==> src/rtl/pwm_hbridge_dt_if.sv <==
// Controller-side bundle for the H-bridge PWM generator: duty write strobe,
// brake level and the registered bridge/status outputs.
interface pwm_hbridge_dt_if #(
    parameter int CNT_W = 13
);
    logic             wrt_duty;
    logic [CNT_W:0]   duty;
    logic             brake;
    logic             CH_A;
    logic             CH_B;
    logic             period_start;
    logic             pend_valid;

    modport master (
        output wrt_duty, duty, brake,
        input  CH_A, CH_B, period_start, pend_valid
    );

    modport slave (
        input  wrt_duty, duty, brake,
        output CH_A, CH_B, period_start, pend_valid
    );
endinterface

==> src/rtl/pwm_hbridge_dt.sv <==
// H-bridge PWM generator: signed duty to complementary CH_A/CH_B drive with
// period-boundary double buffering, reversal dead time, saturation and brake.
module pwm_hbridge_dt #(
    parameter int CNT_W     = 13,
    parameter int DEAD_TIME = 64
) (
    input  logic             clk,
    input  logic             rst,
    pwm_hbridge_dt_if.slave  bus
);

    localparam logic [CNT_W-1:0] CNT_MAX  = '1;
    localparam logic [CNT_W:0]   DUTY_MIN = {1'b1, {CNT_W{1'b0}}};
    localparam logic [CNT_W-1:0] DT_LOAD  = CNT_W'(DEAD_TIME);

    logic [CNT_W-1:0] cnt;
    logic [CNT_W-1:0] dt_cnt;
    logic [CNT_W:0]   pend;
    logic [CNT_W:0]   act;
    logic             pend_valid_q;
    logic             last_dir;
    logic             has_run;
    logic             ch_a_q;
    logic             ch_b_q;
    logic             period_start_q;

    logic             load;
    logic [CNT_W:0]   load_val;
    logic [CNT_W-1:0] load_mag;
    logic             load_dir;
    logic             reversal;
    logic [CNT_W-1:0] act_mag;
    logic             act_dir;
    logic             on;

    // The most-negative duty has no positive twin; clamp it to full scale.
    function automatic logic [CNT_W-1:0] magnitude(input logic [CNT_W:0] d);
        logic [CNT_W:0] neg;
        neg = -d;
        if (!d[CNT_W])
            return d[CNT_W-1:0];
        else if (d == DUTY_MIN)
            return CNT_MAX;
        else
            return neg[CNT_W-1:0];
    endfunction

    always_comb begin
        load     = 1'b0;
        load_val = pend;
        load_mag = '0;
        load_dir = 1'b0;
        reversal = 1'b0;
        act_mag  = magnitude(act);
        act_dir  = act[CNT_W];
        on       = 1'b0;

        // A write landing on the last count bypasses the pending register.
        load_val = bus.wrt_duty ? bus.duty : pend;
        load     = (cnt == CNT_MAX) && (bus.wrt_duty || pend_valid_q);
        load_mag = magnitude(load_val);
        load_dir = load_val[CNT_W];
        reversal = load && (load_mag != '0) && has_run && (load_dir != last_dir);

        on = (cnt < act_mag) && (dt_cnt == '0) && !bus.brake;
    end

    // NOTE: every register below uses non-blocking assignment so all state
    // updates see the same pre-edge values, regardless of statement order.
    always_ff @(posedge clk) begin
        if (rst) begin
            cnt            <= '0;
            dt_cnt         <= '0;
            pend           <= '0;
            act            <= '0;
            pend_valid_q   <= 1'b0;
            last_dir       <= 1'b0;
            has_run        <= 1'b0;
            ch_a_q         <= 1'b0;
            ch_b_q         <= 1'b0;
            period_start_q <= 1'b0;
        end else begin
            cnt            <= cnt + 1'b1;
            period_start_q <= (cnt == '0);
            ch_a_q         <= on && !act_dir;
            ch_b_q         <= on && act_dir;

            if (bus.wrt_duty) begin
                pend         <= bus.duty;
                pend_valid_q <= 1'b1;
            end

            // Later assignment wins, so a load always clears pend_valid.
            if (load) begin
                act          <= load_val;
                pend_valid_q <= 1'b0;
                if (load_mag != '0) begin
                    last_dir <= load_dir;
                    has_run  <= 1'b1;
                end
            end

            if (reversal)
                dt_cnt <= DT_LOAD;
            else if (dt_cnt != '0)
                dt_cnt <= dt_cnt - 1'b1;
        end
    end

    assign bus.CH_A         = ch_a_q;
    assign bus.CH_B         = ch_b_q;
    assign bus.period_start = period_start_q;
    assign bus.pend_valid   = pend_valid_q;

    a_never_shoot_through: assert property (@(posedge clk) !(ch_a_q && ch_b_q));

endmodule

==> src/flat_wrapper.sv <==
// flat-port wrapper written by rule: the top's interface ports become plain ports
module pwm_hbridge_dt_flat 
#(
    parameter int CNT_W     = 13,
    parameter int DEAD_TIME = 64
)
  (clk, rst, bus_wrt_duty, bus_duty, bus_brake, bus_CH_A, bus_CH_B, bus_period_start, bus_pend_valid);
  pwm_hbridge_dt_if #(.CNT_W(CNT_W)) bus_i ();
  input  logic clk;
  input  logic rst;
  input wire logic [$bits(bus_i.wrt_duty)-1:0] bus_wrt_duty;
  input wire logic [$bits(bus_i.duty)-1:0] bus_duty;
  input wire logic [$bits(bus_i.brake)-1:0] bus_brake;
  output wire logic [$bits(bus_i.CH_A)-1:0] bus_CH_A;
  output wire logic [$bits(bus_i.CH_B)-1:0] bus_CH_B;
  output wire logic [$bits(bus_i.period_start)-1:0] bus_period_start;
  output wire logic [$bits(bus_i.pend_valid)-1:0] bus_pend_valid;
  assign bus_i.wrt_duty = bus_wrt_duty;
  assign bus_i.duty = bus_duty;
  assign bus_i.brake = bus_brake;
  assign bus_CH_A = bus_i.CH_A;
  assign bus_CH_B = bus_i.CH_B;
  assign bus_period_start = bus_i.period_start;
  assign bus_pend_valid = bus_i.pend_valid;
  pwm_hbridge_dt #(.CNT_W(CNT_W), .DEAD_TIME(DEAD_TIME)) u_core (.clk(clk), .rst(rst), .bus(bus_i));
endmodule
==> config.mk <==
export PLATFORM = ihp-sg13g2
export DESIGN_NAME = pwm_hbridge_dt_flat
export DESIGN_NICKNAME = d
export VERILOG_FILES = /design/src/rtl/pwm_hbridge_dt_if.sv /design/src/rtl/pwm_hbridge_dt.sv /design/src/flat_wrapper.sv
export SDC_FILE = /design/constraint.sdc
export NUM_CORES = 1
export LEC_CHECK = 0
export BUFFER_PORTS_ARGS = -buffer_cell sg13g2_buf_2
export CAP_MARGIN = 20
export CORE_MARGIN = 20
export CORE_UTILIZATION = 28
export CTS_CLUSTER_DIAMETER = 120
export DETAILED_ROUTE_END_ITERATION = 8
export GPL_TIMING_DRIVEN = 1
export PLACE_DENSITY = 0.51
export SLEW_MARGIN = 40
export SYNTH_ARGS = -nofsm -noshare
export SYNTH_HDL_FRONTEND = slang
export SYNTH_SLANG_ARGS = --single-unit
export TNS_END_PERCENT = 100
==> constraint.sdc <==
create_clock -name clk -period 1.75 [get_ports clk]
set_input_delay 0.2625 -clock clk [delete_from_list [all_inputs] [get_ports clk]]
set_output_delay 0.2625 -clock clk [all_outputs]
set_load 0.005 [all_outputs]
* After elaboration in Yosys (flattened, before gate mapping)
Cells that the tools add are included.
** Storage, ports and cells
- Word-level logic and storage cells :: 46
- Output and inout bits :: 4
- Bits in registers :: 60
- Bits of input ports :: 18
** Cells by class
- Equality and inequality tests :: 4
- Reductions and logical operators :: 19
- Multiplexer cells :: 7
- Magnitude comparators :: 1
- $add $sub $neg :: 4
** Operators with widths (count)
- two-way mux 13 bit :: 4
- == test 14 bit (second input constant) :: 2
- zero test 13 bit :: 2
- negator 13 bit :: 2
- nonzero test 13 bit :: 2
- two-way mux 14 bit :: 1
- two-way mux 7 bit :: 2
- adder 13 x 1 -> 13 bit (second input constant) :: 1
- == test 13 bit (second input constant) :: 1
- less-than comparator 13 bit :: 1
- subtractor 13 x 1 -> 13 bit (second input constant) :: 1
- logical AND 1 bit :: 8
- OR reduction 2 bit :: 2
- zero test 1 bit :: 2
- AND reduction 2 bit :: 1
- nonzero test 2 bit :: 1
- logical OR 1 bit :: 1
- != test 1 bit :: 1

* Logic depth before layout (Yosys ltp)
Gate-level depths: netlist of run 1.
- Depth after elaboration :: 9
- Gate-level depth with buffers :: 10
- Depth with buffers taken out :: 8

* Worst setup path after synthesis of run 1
OpenSTA, ideal clock, no wires.
- Kind :: register to register
- Start :: register u_core.cnt[2]
- End :: register u_core.dt_cnt[11]
- Cell stages (with the launch flop) :: 11
- Data required time :: 1.625 ns
- Arrival time :: 1.352 ns
- Setup slack :: 0.273 ns
- Library setup time :: 0.125 ns
- Buffers on the path :: 2
- Period minus slack after synthesis :: 1.477 ns
- Path through :: dfrbpq_1 > and4_1 > nand4_1 > nor3_2 > nand4_1 > buf_2 > nor2_1 > nand3_1 > nand2b_2 > buf_8 > a21oi_1
** Between the ends
- Word-level cells in the longest chain between the ends :: 6
** Ends and longest elaborated chain
- from (decl) :: line pwm_hbridge_dt.sv:16 : logic [CNT_W-1:0] cnt;
- from (signal assigned) :: line pwm_hbridge_dt.sv:83 : cnt <= cnt + 1'b1;
- == test 13 bit :: line pwm_hbridge_dt.sv:60 : load = (cnt == CNT_MAX) && (bus.wrt_duty || pend_valid_q);
- logical AND 1 bit :: line pwm_hbridge_dt.sv:60
- logical AND 1 bit (3 in series) :: line pwm_hbridge_dt.sv:63 : reversal = load && (load_mag != '0) && has_run && (load_dir != last_dir);
- OR reduction 2 bit (no source line)
- to (signal assigned) :: line pwm_hbridge_dt.sv:106 : dt_cnt <= dt_cnt - 1'b1;
- to (decl) :: line pwm_hbridge_dt.sv:17 : logic [CNT_W-1:0] dt_cnt;
No other way between the ends.
A chain may end at the register's enable or synchronous reset.

* Final worst setup path of run 1
- Start :: register u_core.cnt[0]
- End :: register u_core.dt_cnt[4]
Same word-level chain as after synthesis.

==> flow_metrics.py, run 1 <==
metrics = {
    "global_route": {
        "grt_pass1_vias": 3017,
        "grt_pass1_wl_um": 17900,
        "grt-ovfl-total": 0,
        "antenna_found_initial": 0,
        "grt_max_degree": 17,
        "grt_usage_pct": 4.37,
    },
    "synth": {
        "seq_area_frac_synth_pct": 47.9,
        "synth_compound_area_share_pct": 10.4,
        "synth_ff_type": "dfrbpq_1",
        "syn_area_per_cell_um2": 15.6,
        "synth_seq_cells": 60,
        "yosys.cell_types.count": 35,
        "postSynthCellCount": 394,
        "yosys.area.top_type_share_pct": 47.9,
        "syn_area_um2": 6130,
        "yosys.area_share.simple_pct": 29.1,
        "yosysWarnings": 1,
        "yosysMostFrequentCell": "dfrbpq_1",
        "synthXorXnorAreaFrac_pct": 5.68,
        "synth_common_cells": "dfrbpq_1, nor2_1, a21oi_1",
        "synth.mux.area_fraction_pct": 2.66,
        "yosysTopAreaCell": "dfrbpq_1",
        "synth.area.top_cells": "dfrbpq_1, nor2_1, a21oi_1",
        "synth_comb_area_leader": "simple AND/OR/NAND/NOR gates",
    },
    "run": {
        "maxCapViolCount": 0,
    },
    "place": {
        "hpwl_um": 8660,
        "io_buffers": 21,
        "pre_cts_ws_ns": 0.147,
        "globalplace.congestion": 0.513,
    },
    "cells_and_area": {
        "syn_to_final_growth_pct": 24.9,
        "n_antenna_cell": 0,
        "drive_above_1_share_pct": 10.2,
        "final_nets": 527,
    },
    "cts": {
        "h-tree-depth": 4,
        "clock_sinks": 60,
        "cts_hold_buf": 0,
        "path_clk_slew_ns": 0.03,
        "clk_latency_ns": 0.29,
        "cts_buffers": 17,
        "root_buffer": "buf_8",
        "cts_buffer_depth": 2,
        "cts_tree": "done",
    },
    "die": {
        "fp.dieW_um": 188,
        "die_h_um": 188,
        "core-area_um2": 21200,
        "tap_cells": 0,
        "fp.dieArea_um2": 35300,
        "initial_core_util_pct": 28.9,
        "fp-row-count": 38,
        "io_pins": 22,
    },
    "power_and_ir_drop": {
        "ir_worst_vdd_mv": 5.81,
        "power_leakage_nw": 885,
        "power_density_nw_per_um2": 581,
    },
    "outcome": {
        "status": "complete, but fails checks",
        "violations": "fanout limit",
    },
    "detailed_routing": {
        "drc_errors": 0,
        "first_iter_violations": 82,
        "drtPass1Iterations": 4,
        "dr_wl_metal3_um": 5060,
        "dr_wl_metal4_um": 87,
        "wl_metal2_um": 5770,
        "postRouteAntennaNets": 0,
        "vias": 2849,
        "wl_per_cell_um": 21.4,
        "via_per_inst": 5.58,
        "wl_um": 10900,
    },
    "critical_path": {
        "cp-start-kind": "flip-flop",
        "timing.rr.start": "u_core.cnt[0]",
        "path_class": "reg2reg",
        "critPathArrivalTime_ns": 1.72,
        "r2r_cells": 9,
        "required_ns": 1.91,
        "reg2reg_setup_slack_ns": 0.19,
        "r2r_end": "u_core.dt_cnt[4]",
        "cp-end-kind": "flip-flop",
        "critPathMaxFanout": 8,
    },
    "sta": {
        "finalSetupViolations": 0,
        "worst_pin_slew_ns": 0.294,
        "setup_slack_ns": 0.193,
        "slew_viol_final": 0,
        "finalCritPeriodShare_pct": 88.9,
        "setup_tns_ns": 0,
        "max_slew_margin_pct": 88.3,
        "drv_fanout": 1,
        "skew_ns": 0.00293,
        "min_period_ns": 1.56,
        "rsz0062_at_grt": "false",
        "hold_viol": 0,
        "timing.fmax_mhz": 642,
    },
    "min_path": {
        "hold_path_end": "u_core.dt_cnt[6]",
        "hold_depth": 2,
        "hold_path_class": "in2reg",
        "worstHoldStart": "rst",
    },
}
## cells by family (layout without fill, tap and decap cells)
logic type	after synthesis	in the layout
flops	60	60
other cells	1	60
compound gates	66	66
mux	9	9
xor+xnor	24	24
buf+inv	33	91
simple gates	201	201
## report_power, final
part,internal (W),total [W],switching (W)
clock,0.00137,0.00189,0.000518
sequential,0.00204,0.00210,0.0000580
combinational,0.000218,0.000465,0.000247
## worst max-delay path, cell delays in order, from the launching register on
cell and delay, ns:
dfrbpq_1 0.23, and4_2 0.22, nand4_1 0.19, nor3_2 0.14, nand4_1 0.16, nor2_1 0.11
nand3_1 0.14, nand2b_2 0.10, buf_8 0.10, a21oi_1 0.03
## cell type report
cell class              instances  area [um2]
inverters                      13        70.8
repair buffers                 57         506
clock inverters                 4        21.8
clock buffers                  17         749
flip-flops and latches         60        2940
tie cells                      60         435
fillers                      1377       13600
multi-input cells             300        2940
## timing repair
action                                  CTS  global route
endpoints found under the setup margin    0             6
setup buffers                             0             1
resized for setup                         0             3
## metrics by stage
stage          hold WS, ns  power [W]  cell area [um2]  utilization (%)  std cells
6_report             0.157    0.00445             7660             36.1        511
5_1_grt              0.157    0.00463             7660             36.1        511
4_1_cts              0.163    0.00450             7650             36.0        510
3_5_place_dp         0.302    0.00258             6880             32.4        489
3_3_place_gp         0.290    0.00257             6880             32.4        489
2_1_floorplan        0.279    0.00246             6560                -        453
## layout by cell type, fill, tap and decap left out, types with 7 or more instances in the layout
cell type,n
buf_2,24
nor2b_1,25
nand2b_1,11
nor2_1,57
and2_1,7
buf_16,16
nand2_1,37
dfrbpq_1,60
nand4_1,12
mux2_1,9
nor3_1,11
nor4_1,9
nand3_1,11
tiehi,60
buf_1,30
a21oi_1,38
inv_1,17
xnor2_1,18
o21ai_1,18
## sequential cells by signal, summed over array words and instances, names as in the netlist
register / count
u_core.act: 14
u_core.pend: 14
u_core.cnt: 13
u_core.dt_cnt: 13
u_core.bus.CH_A: 1
u_core.bus.CH_B: 1
u_core.bus.pend_valid: 1
u_core.bus.period_start: 1
u_core.has_run: 1
u_core.last_dir: 1
## routing by layer
| metal | share of wire [%] | up-vias | GRT usage, % |
|---|---|---|---|
| Metal2 | 53 | 1250 | 10.2 |
| Metal3 | 46 | 34 | 7.57 |
| Metal1 | - | 1565 | - |
| Metal5 | 0 | - | 0 |
| Metal4 | 0.80 | 0 | 0 |
## worst max-delay path by stage
| stage | start | slack (ns) | cells past startpoint | to |
|---|---|---|---|---|
| 2_1_floorplan | u_core.cnt[2] | 0.27 | 10 | u_core.dt_cnt[11] |
| 3_5_place_dp | u_core.cnt[1] | 0.15 | 9 | u_core.act[1] |
| 5_1_grt | u_core.dt_cnt[3] | 0.002 | 9 | u_core.dt_cnt[5] |
| 4_1_cts | u_core.cnt[0] | 0.13 | 9 | u_core.act[1] |
| 6_report | u_core.cnt[0] | 0.19 | 9 | u_core.dt_cnt[4] |
| 3_3_place_gp | u_core.cnt[1] | 0.17 | 9 | u_core.act[11] |
(Power assumes the default switching activity.)
==> run 2: changes to the inputs <==
--- a/config.mk
+++ b/config.mk
@@ -5,14 +5,14 @@
 export SDC_FILE = /design/constraint.sdc
 export NUM_CORES = 1
 export LEC_CHECK = 0
-export BUFFER_PORTS_ARGS = -buffer_cell sg13g2_buf_2
 export CAP_MARGIN = 20
 export CORE_MARGIN = 20
-export CORE_UTILIZATION = 28
+export CORE_UTILIZATION = 45
 export CTS_CLUSTER_DIAMETER = 120
 export DETAILED_ROUTE_END_ITERATION = 8
+export DONT_BUFFER_PORTS = 1
 export GPL_TIMING_DRIVEN = 1
-export PLACE_DENSITY = 0.51
+export PLACE_DENSITY = 0.7
 export SLEW_MARGIN = 40
 export SYNTH_ARGS = -nofsm -noshare
 export SYNTH_HDL_FRONTEND = slang
==> run 2 against run 1 <==
Effect of this change:
- the flow finishes with violations (hold timing, fanout limit)
- critical endpoint is now u_core.bus.CH_B
- largest power group unchanged
- critical path type unchanged
- sequential power about the same
- worst setup slack got worse by 0.033 ns
- utilization increased by 17 points
==> flow_metrics.py, run 2 (synthesis gave the netlist of run 1 again) <==
metrics = {
    "cells_and_area": {
        "n_antenna_cell": 0,
        "final_nets": 497,
        "final_cells": 481,
        "stdcell_area_um2": 7000,
        "reg_top3": "u_core.act: 14 flops, u_core.pend: 14 flops",
        "drive_above_1_share_pct": 5.61,
        "layout_common_cells": "dfrbpq_1, tiehi, nor2_1, a21oi_1, nand2_1",
        "multi_input_area_um2": 2940,
        "fillers": 763,
        "register_area_um2": 2940,
        "syn_to_final_growth_pct": 14.1,
    },
    "cts": {
        "path_clk_slew_ns": 0.03,
        "clk_latency_ns": 0.33,
        "root_buffer": "buf_4",
        "cts_buffer_depth": 2,
        "cts_tree": "done",
        "cts_hold_buf": 0,
        "cts_buffers": 17,
        "clock_sinks": 60,
        "h-tree-depth": 4,
    },
    "min_path": {
        "hold_path_class": "in2reg",
    },
    "global_route": {
        "grt_pass1_vias": 2823,
        "grt_max_degree": 49,
        "grt_usage_pct": 6.02,
        "grt-ovfl-total": 0,
        "grt_pass1_wl_um": 16700,
        "antenna_found_initial": 0,
    },
    "place": {
        "io_buffers": 0,
        "place_inst": 456,
        "placed_area_um2": 6550,
        "globalplace.congestion": 0.507,
        "hpwl_um": 7460,
    },
    "sta": {
        "finalCritPeriodShare_pct": 90.8,
        "max_slew_margin_pct": 88.9,
        "setup_tns_ns": 0,
        "timing.fmax_mhz": 629,
        "holdWs_ns": -0.00878,
        "finalSetupViolations": 0,
        "min_period_ns": 1.59,
        "worst_pin_slew_ns": 0.280,
        "skew_ns": 0.00492,
        "drv_fanout": 1,
        "slew_viol_final": 0,
        "rsz0062_at_grt": "false",
        "hold_viol": 13,
    },
    "die": {
        "fp.dieArea_um2": 24600,
        "io_pins": 22,
        "die_h_um": 157,
        "fp.dieW_um": 157,
        "fp-row-count": 30,
        "tap_cells": 0,
        "core-area_um2": 13200,
        "initial_core_util_pct": 46.6,
    },
    "detailed_routing": {
        "wl_um": 9950,
        "first_iter_violations": 145,
        "dr_wl_metal3_um": 4260,
        "wl_metal2_um": 5470,
        "drc_errors": 0,
        "wl_per_cell_um": 20.7,
        "via_per_inst": 5.75,
        "vias": 2765,
        "postRouteAntennaNets": 0,
        "dr_wl_metal4_um": 222,
        "drtPass1Iterations": 4,
    },
    "critical_path": {
        "critPathMaxFanout": 4,
        "critPathArrivalTime_ns": 1.80,
        "crit_top_cell": "o21ai_1",
        "required_ns": 1.96,
        "cp-end-kind": "flip-flop",
        "path_class": "reg2reg",
        "crit_slowest_cell": "nor4_1",
        "cp_cell_sequence": "or4_1, nor4_1, a21o_1, nand3_1, a221oi_1, o21ai_1, o21ai_1, and2_1",
        "slowest_delay_ns": 0.28,
        "cp-start-kind": "flip-flop",
    },
    "outcome": {
        "status": "complete, but fails checks",
        "violations": "hold timing, fanout limit",
    },
    "power_and_ir_drop": {
        "ir_worst_vdd_mv": 5.61,
        "power_density_nw_per_um2": 515,
        "power_leakage_nw": 414,
        "power.total_w": 0.00361,
    },
    "run": {
        "maxCapViolCount": 0,
    },
}
## run 2: cell count changes in the layout (fill, tap and decap cells not counted)
| cell | previous run | this run |
|---|---|---|
| buf_2 | 24 | 2 |
| buf_16 | 16 | 0 |
| buf_8 | 4 | 16 |
| buf_1 | 30 | 25 |
| and4_1 | 1 | 2 |
| and4_2 | 1 | 0 |
| buf_4 | 0 | 1 |
| nor2_1 | 57 | 56 |
| nor2_2 | 0 | 1 |
## run 2: path summary, 6_finish.rpt
path / depth (start not counted) / slack (ns) / start / to
worst min-delay path: 1 / -0.009 / rst / u_core.cnt[5]
worst max register to register: 8 / 0.16 / u_core.act[0] / u_core.bus.CH_B
worst min register to register: 2 / 0.30 / u_core.dt_cnt[2] / u_core.dt_cnt[2]
worst max-delay path: 8 / 0.16 / u_core.act[0] / u_core.bus.CH_B
## run 2: where the power goes
| group | internal, W | switching (W) | total [W] |
|---|---|---|---|
| Sequential | 0.00204 | 0.0000594 | 0.00210 |
| Clock | 0.000694 | 0.000389 | 0.00108 |
| Combinational | 0.000202 | 0.000225 | 0.000427 |
| Total | 0.00293 | 0.000674 | 0.00361 |
## run 2: final cells by class
type	instances	share of cell area, %
Clock buffer	17	5.60
Clock inverter	4	0.311
Inverter	13	1.01
Timing Repair Buffer	27	2.85
Tie cell	60	6.22
Sequential cell	60	42.0
Multi-Input combinational cell	300	42.0
## run 2: what timing repair did
action,in CTS,in global routing
setup buffers,0,4
setup endpoints to repair,0,20
gates resized for setup,0,1
## run 2: worst max-delay path, delay by kind of cell, from the launching register on
kind	cells	cell delay [ns]
DFF	1	0.22
and+or+nand+nor	4	0.75
AOI/OAI and AO/OA	4	0.50
## run 2: per-layer routing
metal | share of wire [%] | vias up | global-route usage (%)
Metal4 | 2.2 | 0 | 0
Metal3 | 43 | 39 | 9.05
Metal2 | 55 | 1224 | 15.8
Metal1 | - | 1502 | -
Metal5 | 0 | - | 0
## run 2: per-stage QoR
step,utilization [%],setup WS (ns)
floorplan,-,0.273
global placement,49.7,0.143
detailed placement,49.7,0.0728
CTS,52.9,0.0537
global route,53.1,0.000698
finish,53.1,0.161
==> run 3: changes to the inputs <==
--- a/config.mk
+++ b/config.mk
@@ -5,14 +5,15 @@
 export SDC_FILE = /design/constraint.sdc
 export NUM_CORES = 1
 export LEC_CHECK = 0
+export ABC_AREA = 0
+export BUFFER_PORTS_ARGS = -buffer_cell sg13g2_buf_2
 export CAP_MARGIN = 20
 export CORE_MARGIN = 20
 export CORE_UTILIZATION = 45
 export CTS_CLUSTER_DIAMETER = 120
 export DETAILED_ROUTE_END_ITERATION = 8
-export DONT_BUFFER_PORTS = 1
 export GPL_TIMING_DRIVEN = 1
-export PLACE_DENSITY = 0.7
+export PLACE_DENSITY = 0.71
 export SLEW_MARGIN = 40
 export SYNTH_ARGS = -nofsm -noshare
 export SYNTH_HDL_FRONTEND = slang
==> run 3 against run 2 <==
Effect of this change:
- the flow finishes with violations (fanout limit)
- sequential share of layout area fell by 1.8 points
- non-clock buffer count rose by 33
- cell count rose by 6.9%
- sequential power barely moved
- combinational power rose by 12%
- via count rose by 5.8%
- critical path type unchanged
- fmax fell by 1.5%
- utilization rose by 2.4 points
- clock skew rose by 0.0029 ns
- wire length rose by 6.6%
==> flow_metrics.py, run 3 (synthesis gave the netlist of run 1 again) <==
metrics = {
    "die": {
        "io_pins": 22,
        "initial_core_util_pct": 46.6,
        "fp.dieArea_um2": 24600,
        "die_h_um": 157,
        "fp-row-count": 30,
        "fp.dieW_um": 157,
        "core-area_um2": 13200,
        "tap_cells": 0,
    },
    "cts": {
        "h-tree-depth": 4,
        "cts_tree": "done",
        "clk_latency_ns": 0.33,
        "path_clk_slew_ns": 0.03,
        "cts_buffers": 17,
        "root_buffer": "buf_4",
        "cts_buffer_depth": 2,
        "clock_sinks": 60,
    },
    "critical_path": {
        "required_ns": 1.97,
        "cp-start-kind": "flip-flop",
        "path_class": "reg2reg",
        "worstSetupStartpoint": "u_core.act[2]",
        "worst-path-buf-inv": 0,
        "critPathArrivalTime_ns": 1.83,
        "cp_cell_sequence": "nor4_2, a21oi_1, a221oi_1, o21ai_1, a221oi_1, o21ai_1, o21ai_1, and2_1",
        "crit_top_cell": "o21ai_1",
        "crit_slowest_cell": "a221oi_1",
        "slowest_delay_ns": 0.29,
        "cp-end-kind": "flip-flop",
        "timing.rr.start": "u_core.act[2]",
        "crit_family": "compound AO/OA/AOI/OAI gates",
        "critPathMaxFanout": 6,
    },
    "outcome": {
        "status": "complete, but fails checks",
        "violations": "fanout limit",
    },
    "cells_and_area": {
        "fillers": 776,
        "n_antenna_cell": 0,
        "layout_commonest_cell": "tiehi",
        "stdcell_area_um2": 7320,
        "layout_common_cells": "tiehi, dfrbpq_1, nor2_1, a21oi_1, nand2_1",
        "syn_to_final_growth_pct": 19.3,
        "final_util_pct": 55.6,
        "drive_above_1_share_pct": 9.92,
        "final_nets": 530,
        "reg_top3": "u_core.act: 14 flops, u_core.pend: 14 flops",
    },
    "sta": {
        "min_period_ns": 1.61,
        "hold_viol": 0,
        "finalCritPeriodShare_pct": 92.2,
        "drv_fanout": 1,
        "timing.fmax_mhz": 620,
        "worst_pin_slew_ns": 0.273,
        "slew_viol_final": 0,
        "skew_ns": 0.00782,
        "max_slew_margin_pct": 89.1,
        "finalSetupViolations": 0,
    },
    "power_and_ir_drop": {
        "power_leakage_nw": 391,
        "power.total_w": 0.00366,
        "power_density_nw_per_um2": 501,
        "ir_worst_vdd_mv": 5.27,
    },
    "detailed_routing": {
        "drc_errors": 0,
        "wl_um": 10600,
        "via_per_inst": 5.69,
        "wl_per_cell_um": 20.6,
        "vias": 2924,
        "drtPass1Iterations": 4,
        "postRouteAntennaNets": 0,
        "first_iter_violations": 141,
    },
    "place": {
        "globalplace.congestion": 0.502,
        "io_buffers": 21,
        "placed_area_um2": 6850,
        "hpwl_um": 8240,
    },
    "global_route": {
        "grt_usage_pct": 6.29,
        "grt_pass1_vias": 3018,
        "grt_pass1_wl_um": 17500,
        "antenna_found_initial": 0,
        "grt-ovfl-total": 0,
        "grt_max_degree": 17,
    },
    "run": {
        "maxCapViolCount": 0,
    },
    "min_path": {
        "hold_path_class": "in2reg",
        "worstHoldStart": "rst",
    },
}
==> run 3: tightest hold or removal path, stage by stage <==
cell	delay (ns)
buf_2	0.09
nor2_1	0.04
and2_1	0.07
==> run 3: path summary, 6_finish.rpt <==
kind                                          to  slack, ns  cells past startpoint
worst max-delay path             u_core.bus.CH_B       0.14                      8
worst min-delay path             u_core.bus.CH_A       0.17                      3
worst max register to register   u_core.bus.CH_B       0.14                      8
worst min register to register  u_core.dt_cnt[2]       0.31                      2
==> run 3: repair_timing <==
item / in CTS / in global routing
setup endpoints to repair: 0 / 9
setup buffers: 0 / 6
gates resized for setup: 0 / 3
hold buffers: 0 / 0
==> run 3: layout make-up <==
class,instances,area [um2],share of cell area (%)
inverters,13,70.8,0.967
tie cells,60,435,5.95
clock inverters,4,21.8,0.297
clock buffers,17,392,5.35
multi-input cells,300,2950,40.3
flip-flops and latches,60,2940,40.2
repair buffers,60,508,6.94
==> run 3: metal layers <==
| metal | wire length (um) | vias up | track usage (%) |
|---|---|---|---|
| Metal5 | 11 | - | 0 |
| Metal4 | 377 | 2 | 0.0568 |
| Metal3 | 4500 | 90 | 9.77 |
| Metal2 | 5710 | 1259 | 16.1 |
| Metal1 | - | 1573 | - |
==> run 3: per-stage QoR <==
stage / setup TNS (ns) / hold slack (ns) / setup WS, ns / cells
after floorplan: 0 / 0.279 / 0.273 / 453
after global placement: 0 / 0.295 / 0.185 / 487
after detailed placement: 0 / 0.303 / 0.101 / 487
after CTS: 0 / 0.156 / 0.0934 / 508
after global routing: -0.0481 / 0.148 / -0.0141 / 514
final: 0 / 0.170 / 0.137 / 514
==> run 3: power by group <==
| group | switching [W] | total, W | internal [W] |
|---|---|---|---|
| Combinational | 0.000263 | 0.000480 | 0.000217 |
| Clock | 0.000395 | 0.00109 | 0.000694 |
| Sequential | 0.0000600 | 0.00210 | 0.00204 |
